--- src/rtl/seq_mult_param.sv ---
// seq_mult_param: shift-add multiplier, one multiplier bit per clock,
// signed (two's complement) or unsigned mode selected per operation.
module seq_mult_param #(
    parameter int WIDTH = 8
) (
    input  logic                 clk,
    input  logic                 rst_n,
    input  logic                 start,
    input  logic                 signed_mode,
    input  logic [WIDTH-1:0]     A,
    input  logic [WIDTH-1:0]     B,
    output logic [2*WIDTH-1:0]   Product,
    output logic                 ready,
    output logic                 done
);
    localparam int CNT_W = $clog2(WIDTH+1);
    logic [WIDTH:0]   m;
    logic [WIDTH:0]   m_sel;
    logic [WIDTH:0]   sum;
    logic [CNT_W-1:0] cnt;
    logic             mode;
    logic             last;
    logic             ext_p;
    always_comb begin
        last  = cnt == CNT_W'(WIDTH-1);
        // the multiplier MSB carries weight -2^(W-1) in signed mode
        m_sel = (last && mode) ? -m : m;
        ext_p = mode & Product[2*WIDTH-1];
        sum   = {ext_p, Product[2*WIDTH-1:WIDTH]} + m_sel;
    end
    always_ff @(posedge clk) begin
        if (!rst_n) begin
            Product <= '0;
            m       <= '0;
            cnt     <= '0;
            mode    <= 1'b0;
            ready   <= 1'b1;
            done    <= 1'b0;
        end else if (start) begin
            Product <= {{WIDTH{1'b0}}, B};
            m       <= {signed_mode & A[WIDTH-1], A};
            cnt     <= '0;
            mode    <= signed_mode;
            ready   <= 1'b0;
            done    <= 1'b0;
        end else if (!ready) begin
            cnt     <= cnt + CNT_W'(1);
            Product <= Product[0] ? {sum, Product[WIDTH-1:1]} : {ext_p, Product[2*WIDTH-1:1]};
            ready   <= last;
            done    <= last;
        end else begin
            done    <= 1'b0;
        end
    end
endmodule

--- config.mk ---
export PLATFORM = ihp-sg13g2
export DESIGN_NAME = seq_mult_param
export DESIGN_NICKNAME = d
export VERILOG_FILES = /design/src/rtl/seq_mult_param.sv
export SDC_FILE = /design/constraint.sdc
export NUM_CORES = 1
export LEC_CHECK = 0
export BUFFER_PORTS_ARGS = -buffer_cell sg13g2_buf_2
export CAP_MARGIN = 20
export CORE_MARGIN = 20
export CORE_UTILIZATION = 55
export CTS_CLUSTER_DIAMETER = 40
export DETAILED_ROUTE_END_ITERATION = 16
export GPL_ROUTABILITY_DRIVEN = 0
export GPL_TIMING_DRIVEN = 0
export PLACE_DENSITY = 0.91
export SETUP_SLACK_MARGIN = 0.1
export SKIP_CTS_REPAIR_TIMING = 1
export SLEW_MARGIN = 0
export SYNTH_ARGS = -nofsm -noshare
export SYNTH_HDL_FRONTEND = slang
export SYNTH_SLANG_ARGS = --single-unit
export TNS_END_PERCENT = 10
--- constraint.sdc ---
create_clock -name clk -period 5.9 [get_ports clk]
set_clock_uncertainty 0.2 [all_clocks]
set_input_delay 0.59 -clock clk [delete_from_list [all_inputs] [get_ports clk]]
set_output_delay 0.59 -clock clk [all_outputs]
set_load 0.05 [all_outputs]
==> results.txt, run 1 <==
status: completed
crit path kind: reg2reg
vias per cell: 5.634
largest net degree at the start of global routing: 9
crit path launch type: register
final cycle utilization of the critical path: 41.08%
Sink Count: 32
Hold Crit Start: Product[13]
post-route minimum period: 2.423 ns
Synth cell types: 34
DP Worst Slack: 3.533 ns
reg-to-reg setup timing slack: 3.48 ns
initial antenna violation count: 0
Yosys reg bits: 32
worst hold path class: reg2reg
die height: 124.6 um
synthesized area per cell: 14.17 sq um
RR Endpoint: Product[15]
core area: 0.006668 sq mm
R2R cell count: 13
CTS tree: built
leakage power: 143.5 nW
total wire length: 7774 um
root buffer selected by CTS: buf_4
Setup crit end kind: register
final setup vio count: 0
CTS HTree Levels: 3
post-route cell area: 0.004732 sq mm
Antenna Nets Post-Route: 0
clock slew at reported path FFs: 0.04 ns
peak supply drop: 3176 uV
Achievable Freq: 0.4126 GHz
Tightest Pin Transition: 0.3022 ns
CTS buffer count: 9
Synth Warn #: 1
Iter 0 DRT Violations: 128
Seq/Total Area, Yosys: 39.80%
Worst R2R Start: m[1]
Hold Path Sink: Product[13]
hold path depth: 2
Via Count: 2,079
# Taps: 0
area grow syn2layout: 20.13%
post-synthesis cell count: 278
number of inserted diodes: 0
Setup TNS: 0 ns
slew margin rel.: 87.95%
vias in the first global route: 2,009
first-pass GRT wire length: 12,200 um
GR Overflow Total: 0
crit path DAT: 2.30 ns
DRC: 0
setup ws final: 3.477 ns
Netlist Area Pre-Place: 0.003939 sq mm
fill count: 329
HPWL Detailed: 6151 um
Layout Cells excl Fill: 369
ys flop type: dfrbpq_1
IO Pins: 38
commonest non-fill, non-tap cell in the layout: buf_2
Die Wd: 124.6 um
DR pass1 iterations: 4
net count reported at finish: 391
Starting Density: 59.07%
Max-cap violations: 0
PD cells: 98.76 mW/mm^2
max-fanout violation count: 0
most frequent cells in the layout: buf_2 (37), a21oi_1 (35), nand2_1 (34), nor2_1 (33)
num rows: 21
CP Data Required Time: 5.77 ns
unrepaired setup endpoints after global routing: no
All-Layer GR Usage: 6.980%
Max FO, Critical Path: 8
Post-DP Area: 0.004601 sq mm
placed insts: 360
CTS Buffer Depth: 2
DR WL/cell: 21.07 um
Final Hold Viols: 0
Util after Layout: 70.97%
IO Port Bufs: 37
worst skew pair latency: 0.22 ns
share of layout cells above drive strength 1: 15.99%
max-slew violation count: 0
die area: 0.01553 sq mm
==> cell type report <==
cell class / instances / area (sq um) / share of cell area (%)
timing repair buffer: 51 / 437.3 / 9.241
buffer: 13 / 141.5 / 2.991
sequential: 32 / 1568 / 33.13
inverter: 14 / 76.20 / 1.610
clock buffer: 9 / 130.6 / 2.761
tie: 32 / 232.2 / 4.908
multi-input combinational: 218 / 2146 / 45.36
==> power breakdown <==
group          switching [mW]  internal [mW]  total [mW]
combinational          0.0342         0.0218      0.0561
clock                  0.0485         0.0556       0.104
sequential            0.00503          0.302       0.307
==> cell usage after synthesis, types with 4 or more instances <==
master	number	area share [%]
nor2b_1	5	1.2
or2_1	4	0.92
inv_1	14	1.9
and3_1	4	1.3
xnor2_1	15	5.5
a21oi_1	35	8.1
buf_1	9	1.7
o21ai_1	14	3.2
mux2_1	5	2.3
nand2_1	34	6.3
nand3_1	11	2.5
xor2_1	5	1.8
nor3_1	10	2.3
dfrbpq_1	32	40
nor2_1	33	6.1
nand2b_1	15	3.5
==> kinds of logic (layout without fill, tap and decap cells) <==
| group | Yosys count | count (layout) | synth area share (%) |
|---|---|---|---|
| and+or+nand+nor | 136 | 136 | 30.72 |
| buffers and inverters | 27 | 87 | 5.528 |
| AOI/OAI and AO/OA | 56 | 56 | 13.59 |
| xor gates and xnor gates | 20 | 20 | 7.370 |
| other | 1 | 32 | 0.1843 |
| muxes | 6 | 6 | 2.810 |
| DFF | 32 | 32 | 39.80 |
==> sequential cells by signal (all words and copies together), names as in the netlist <==
signal	count
ready	1
m	9
done	1
mode	1
Product	16
cnt	4
==> per-stage QoR <==
step	hold WS, ns	total power [mW]
finish	0.1315	0.4673
global route	0.1404	0.4852
CTS	0.1291	0.4705
detailed placement	0.1196	0.3655
global placement	0.1020	0.3609
floorplan	0.09335	0.3467
==> how the worst max path moves through the flow <==
stage               start          end  slack (ns)  cells after the start
4_1_cts              m[1]  Product[15]        3.51                     13
6_report             m[1]  Product[15]        3.48                     13
2_1_floorplan  Product[9]  Product[15]        3.83                     11
3_3_place_gp       cnt[1]  Product[15]        3.69                     12
3_5_place_dp         m[1]  Product[15]        3.53                     13
5_1_grt              m[1]  Product[15]        3.26                     13
==> layer usage <==
metal / global-route usage, % / wire (um) / vias up
Metal1: - / - / 1120
Metal2: 18.03 / 3943 / 888
Metal3: 10.70 / 3350 / 64
Metal4: 0.1204 / 416 / 7
Metal5: 0 / 63 / -
==> critical path: stages, from the launching register on <==
cell,delay (ns)
dfrbpq_1,0.18
buf_4,0.09
buf_1,0.16
nand2b_1,0.12
nor4_1,0.05
nor4_2,0.21
nand3_1,0.20
a221oi_1,0.27
o21ai_1,0.17
and3_1,0.14
nor2_2,0.12
mux2_1,0.13
nand4_1,0.11
a221oi_1,0.14
Power figures use the tool's default switching activity.
==> run 2, diff against run 1 <==
- clock period: 5.9 -> 2.3 ns (I/O delays scaled with it)
==> results.txt, run 2 (synthesis gave the netlist of run 1 again) <==
Top Registers: Product: 16 flops, m: 9 flops, cnt: 4 flops
DP Worst Slack: -0.06663 ns (-3.600 ns)
Critical-path top delay cell: dfrbpq_1
crit path kind: reg2reg
slowest stage delay, CP: 0.20 ns (-0.07 ns)
NetSw: 239.3 uW (+170%)
CTS buffer count: 9 (unchanged)
CTS tree: built
Antenna Nets Post-Route: 0 (unchanged)
total power: 1.231 mW (+160%)
vias in the first global route: 2,009 (unchanged)
leakage power: 128.6 nW (-10%)
Tightest Pin Transition: 0.2421 ns (-0.06011 ns)
Setup crit end kind: register
max FFs per register: 16 (unchanged)
post-route cell area: 0.005166 sq mm (+9.2%)
CTS HTree Levels: 3 (unchanged)
slew margin rel.: 90.34% (+2.4 points)
Top Family by Delay on Critical Path: simple AND/OR/NAND/NOR gates
die area: 0.01553 sq mm (unchanged)
clock slew at reported path FFs: 0.04 ns (about the same)
commonest non-fill, non-tap cell in the layout: buf_2
All-Layer GR Usage: 6.980% (unchanged)
GR Overflow Total: 0 (unchanged)
peak supply drop: 5550 uV (+75%)
area grow syn2layout: 31.14%
hold path depth: 3 (+1)
max-slew violation count: 0 (unchanged)
HPWL Detailed: 6151 um (unchanged)
num rows: 21 (unchanged)
largest net degree at the start of global routing: 9 (unchanged)
Max FO, Critical Path: 8 (unchanged)
Via Count: 2,374 (+14%)
DRC: 0 (unchanged)
hold_ws: 0.004562 ns (-0.1269 ns)
switching share of total power: 19.44% (+0.66 points)
Iter 0 DRT Violations: 158 (+23%)
Max-cap violations: 0 (unchanged)
register with the most flip-flops: Product
unrepaired setup endpoints after global routing: yes
Clk pwr share: 22.0% (-0.3 points)
Comb power frac: 14.0% (+2.0 points)
Seq pwr share: 64.0% (-1.7 points)
PD cells: 238.3 mW/mm^2 (+140%)
Final Hold Viols: 0 (unchanged)
Achievable Freq: 0.4429 GHz (+7.3%)
CP Data Required Time: 2.17 ns (-3.60 ns)
crit path cell chain: buf_8, buf_8, nand2b_2, nor4_2, nor4_2, nand3_1, a221oi_1, buf_2, o21ai_1, and3_1, nor2_2, mux2_1, nand4_1, a221oi_1
status: completed
die height: 124.6 um (unchanged)
number of inserted diodes: 0 (unchanged)
final setup vio count: 0 (unchanged)
core area: 0.006668 sq mm (unchanged)
worst skew pair latency: 0.22 ns (about the same)
vias per cell: 5.965 (+5.9%)
final cycle utilization of the critical path: 98.17% (+57 points)
initial antenna violation count: 0 (unchanged)
first-pass GRT wire length: 12,200 um (unchanged)
IO Port Bufs: 37 (unchanged)
DR pass1 iterations: 4 (unchanged)
DR WL/cell: 23.16 um (+9.9%)
root buffer selected by CTS: buf_4
CTS Buffer Depth: 2 (unchanged)
R2R cell count: 14 (+1)
worst hold path class: in2reg
# Taps: 0 (unchanged)
post-route minimum period: 2.258 ns (-0.1654 ns)
setup ws final: 0.04199 ns (-3.435 ns)
fill count: 282 (-14%)
share of layout cells above drive strength 1: 18.59% (+2.6 points)
Critical path buffers and inverters: 3 (+1)
IO Pins: 38 (unchanged)
Die Wd: 124.6 um (unchanged)
crit path DAT: 2.13 ns (-0.17 ns)
P_int: 991.8 uW (+160%)
crit path launch type: register
total wire length: 9219 um (+19%)
Starting Density: 59.07% (unchanged)
Sink Count: 32 (unchanged)
max-fanout violation count: 0 (unchanged)
most frequent cells in the layout: buf_2 (38), buf_1 (35), a21oi_1 (35), nor2_1 (33), nand2_1 (33)
net count reported at finish: 420 (+7.4%)
Crit path depth: 14 (+1)
Post-DP Area: 0.004601 sq mm (unchanged)
[run 2: cell count changes in the layout (fill, tap and decap cells not counted), moves of 2 or more]
cell / delta
buf_8: +2
nor4_1: -2
nor3_2: +3
dfrbpq_1: -5
dlygate4sd3_1: +14
buf_1: +12
dfrbpq_2: +5
nor4_2: +2
nor3_1: -3
[run 2: per-stage QoR]
stage	setup TNS (ns)	cells	util [%]
floorplan	0	309	-
detailed placement	-0.08102	360	69.01
CTS	-0.1190	369	70.97
global placement	0	346	67.48
global route	-0.06348	398	77.47
finish	0	398	77.47
[run 2: layout make-up]
type / instances / area, sq um / share of cell area [%]
Multi-Input combinational cell: 218 / 2199 / 42.57
Sequential cell: 32 / 1577 / 30.52
Timing Repair Buffer: 80 / 800.2 / 15.49
Tie cell: 32 / 232.2 / 4.496
Buffer: 13 / 150.6 / 2.915
Clock buffer: 9 / 130.6 / 2.529
Inverter: 14 / 76.20 / 1.475
[run 2: final timing paths]
kind                            start           to  slack (ns)
worst max-delay path             m[1]  Product[15]        0.04
worst min-delay path             B[0]   Product[0]       0.005
worst max register to register   m[1]  Product[15]        0.04
worst min register to register   m[7]         m[7]        0.13
[run 2: power by group through the flow]
stage | combinational [mW] | clock, mW | sequential [mW]
floorplan | 0.0802 | 0 | 0.809
global placement | 0.132 | 0 | 0.794
detailed placement | 0.142 | 0 | 0.795
CTS | 0.143 | 0.276 | 0.787
global route | 0.184 | 0.300 | 0.790
finish | 0.172 | 0.271 | 0.789
[run 2: per-layer routing]
metal,wire (um),vias to the layer above,global-route usage [%]
Metal5,0,-,0
Metal4,628,0,0.1204
Metal3,3611,125,10.70
Metal2,4979,1066,18.03
Metal1,-,1183,-
[run 2: worst register-to-register path: cells and delay by family, from the launching register on]
family / cells / stage delay (ns)
AO/OA/AOI/OAI: 3 / 0.43
multiplexers: 1 / 0.14
buffers and inverters: 3 / 0.27
flip-flops: 1 / 0.20
AND/OR/NAND/NOR: 7 / 0.88
==> run 3, diff against run 2 <==
- CORE_MARGIN: 20 -> 22
- CORE_UTILIZATION: 55 -> 53
- PLACE_DENSITY: 0.91 -> 0.88
==> results.txt, run 3 (synthesis gave the netlist of run 1 again) <==
CP Data Required Time: 2.17 ns (about the same)
slowest stage delay, CP: 0.20 ns (about the same)
crit path DAT: 2.12 ns (about the same)
largest net degree at the start of global routing: 9 (unchanged)
PD cells: 236.6 mW/mm^2 (-0.73%)
IO Pins: 38 (unchanged)
CTS tree: built
Final Hold Viols: 0 (unchanged)
Via Count: 2,242 (-5.6%)
Critical path buffers and inverters: 2 (-1)
DR WL/cell: 21.43 um (-7.5%)
max FFs per register: 16 (unchanged)
final setup vio count: 0 (unchanged)
Max FO, Critical Path: 7 (-1)
initial antenna violation count: 0 (unchanged)
area grow syn2layout: 31.83%
Top Registers: Product: 16 flops, m: 9 flops, cnt: 4 flops
Critical-path top delay cell: dfrbpq_2
crit path kind: reg2reg
number of inserted diodes: 0 (unchanged)
Metal4 routed WL: 422 um (-33%)
slew margin rel.: 89.06% (-1.3 points)
max-fanout violation count: 0 (unchanged)
most frequent cells in the layout: buf_1 (37), buf_2 (37), a21oi_1 (35), nand2_1 (34)
vias in the first global route: 2,031 (+1.1%)
die height: 130.2 um (+4.5%)
HPWL Detailed: 6001 um (-2.4%)
Antenna Nets Post-Route: 0 (unchanged)
die area: 0.01695 sq mm (+9.2%)
IO Port Bufs: 37 (unchanged)
net count reported at finish: 425 (+1.2%)
peak supply drop: 2041 uV (-63%)
Starting Density: 55.13% (-3.9 points)
vias per cell: 5.563 (-6.7%)
DR pass1 iterations: 4 (unchanged)
Layout Cells excl Fill: 403 (+1.3%)
clock slew at reported path FFs: 0.04 ns (about the same)
max-slew violation count: 0 (unchanged)
Achievable Freq: 0.4440 GHz (+0.24%)
hold_ws: 0.04178 ns (+0.03722 ns)
leakage power: 154.5 nW (+20%)
worst skew pair latency: 0.22 ns (about the same)
unrepaired setup endpoints after global routing: yes
register with the most flip-flops: Product
placed insts: 360 (unchanged)
Tightest Pin Transition: 0.2744 ns (+0.03230 ns)
CTS buffer count: 9 (unchanged)
Sink Count: 32 (unchanged)
crit path launch type: register
crit path cell chain: nand3_1, buf_4, buf_1, o21ai_1, nand3_1, and2_1, a221oi_1, o21ai_1, and3_1, nor2_2, mux2_1, nand4_1, a221oi_1
Setup TNS: 0 ns (unchanged)
total wire length: 8637 um (-6.3%)
final cycle utilization of the critical path: 97.93% (-0.24 points)
Max-cap violations: 0 (unchanged)
DRT Metal2 WL: 4683 um (-5.9%)
root buffer selected by CTS: buf_4
Top Family by Delay on Critical Path: simple AND/OR/NAND/NOR gates
Die Wd: 130.2 um (+4.5%)
worst hold path class: in2reg
DRC: 0 (unchanged)
first-pass GRT wire length: 12,100 um (-0.83%)
Setup crit end kind: register
core area: 0.007145 sq mm (+7.2%)
status: completed
All-Layer GR Usage: 6.240% (-0.74 points)
Iter 0 DRT Violations: 141 (-11%)
GR Overflow Total: 0 (unchanged)
wire length on Metal3: 3480 um (-3.6%)
# Taps: 0 (unchanged)
CTS Buffer Depth: 2 (unchanged)
num rows: 22 (+4.8%)
fill count: 324 (+15%)
total power: 1.229 mW (-0.21%)
post-route minimum period: 2.253 ns (-0.005502 ns)
CTS HTree Levels: 3 (unchanged)
share of layout cells above drive strength 1: 17.37% (-1.2 points)
## run 3: changes by cell type in the layout (fill, tap and decap cells not counted), moves of 2 or more
cell / before / now
buf_1: 35 / 37
buf_4: 11 / 13
buf_8: 4 / 2
dlygate4sd3_1: 14 / 18
nor3_1: 7 / 9
nor3_2: 4 / 2
## run 3: report_power, final
group / total [mW] / switching [mW] / internal (mW)
Sequential: 0.788 / 0.0124 / 0.775
Clock: 0.271 / 0.128 / 0.143
Combinational: 0.170 / 0.0947 / 0.0749
Total: 1.23 / 0.235 / 0.993
## run 3: path summary, 6_finish.rpt
check / startpoint / to / slack (ns) / depth (start not counted)
worst max-delay path: cnt[1] / Product[15] / 0.05 / 13
worst max register to register: cnt[1] / Product[15] / 0.05 / 13
worst min-delay path: start / done / 0.04 / 3
worst min register to register: Product[13] / Product[13] / 0.12 / 2
## run 3: layout make-up
| type | instances | area [sq um] | share of cell area (%) |
|---|---|---|---|
| Buffer | 13 | 141.5 | 2.725 |
| Clock buffer | 9 | 130.6 | 2.516 |
| Inverter | 14 | 76.20 | 1.468 |
| Multi-Input combinational cell | 218 | 2174 | 41.86 |
| Sequential cell | 32 | 1577 | 30.36 |
| Tie cell | 32 | 232.2 | 4.472 |
| Timing Repair Buffer | 85 | 861.8 | 16.60 |
## run 3: stage by stage
stage          setup slack [ns]  utilization, %  cell area [sq um]
2_1_floorplan            0.2336               -               4164
3_3_place_gp            0.08961           62.98               4500
3_5_place_dp           -0.07017           64.40               4601
4_1_cts                -0.08375           66.23               4732
5_1_grt                 -0.1215           72.68               5193
6_report                0.04750           72.68               5193
## run 3: worst register-to-register path, stage by stage (launching register included)
cell	delay, ns
dfrbpq_2	0.20
nand3_1	0.10
buf_4	0.11
buf_1	0.08
o21ai_1	0.15
nand3_1	0.20
and2_1	0.13
a221oi_1	0.15
o21ai_1	0.17
and3_1	0.13
nor2_2	0.10
mux2_1	0.13
nand4_1	0.10
a221oi_1	0.15
## run 3: routing by layer
layer	track usage, %	share of wire [%]
Metal3	9.881	40
Metal5	0	0.58
Metal4	0	4.9
Metal2	15.80	54
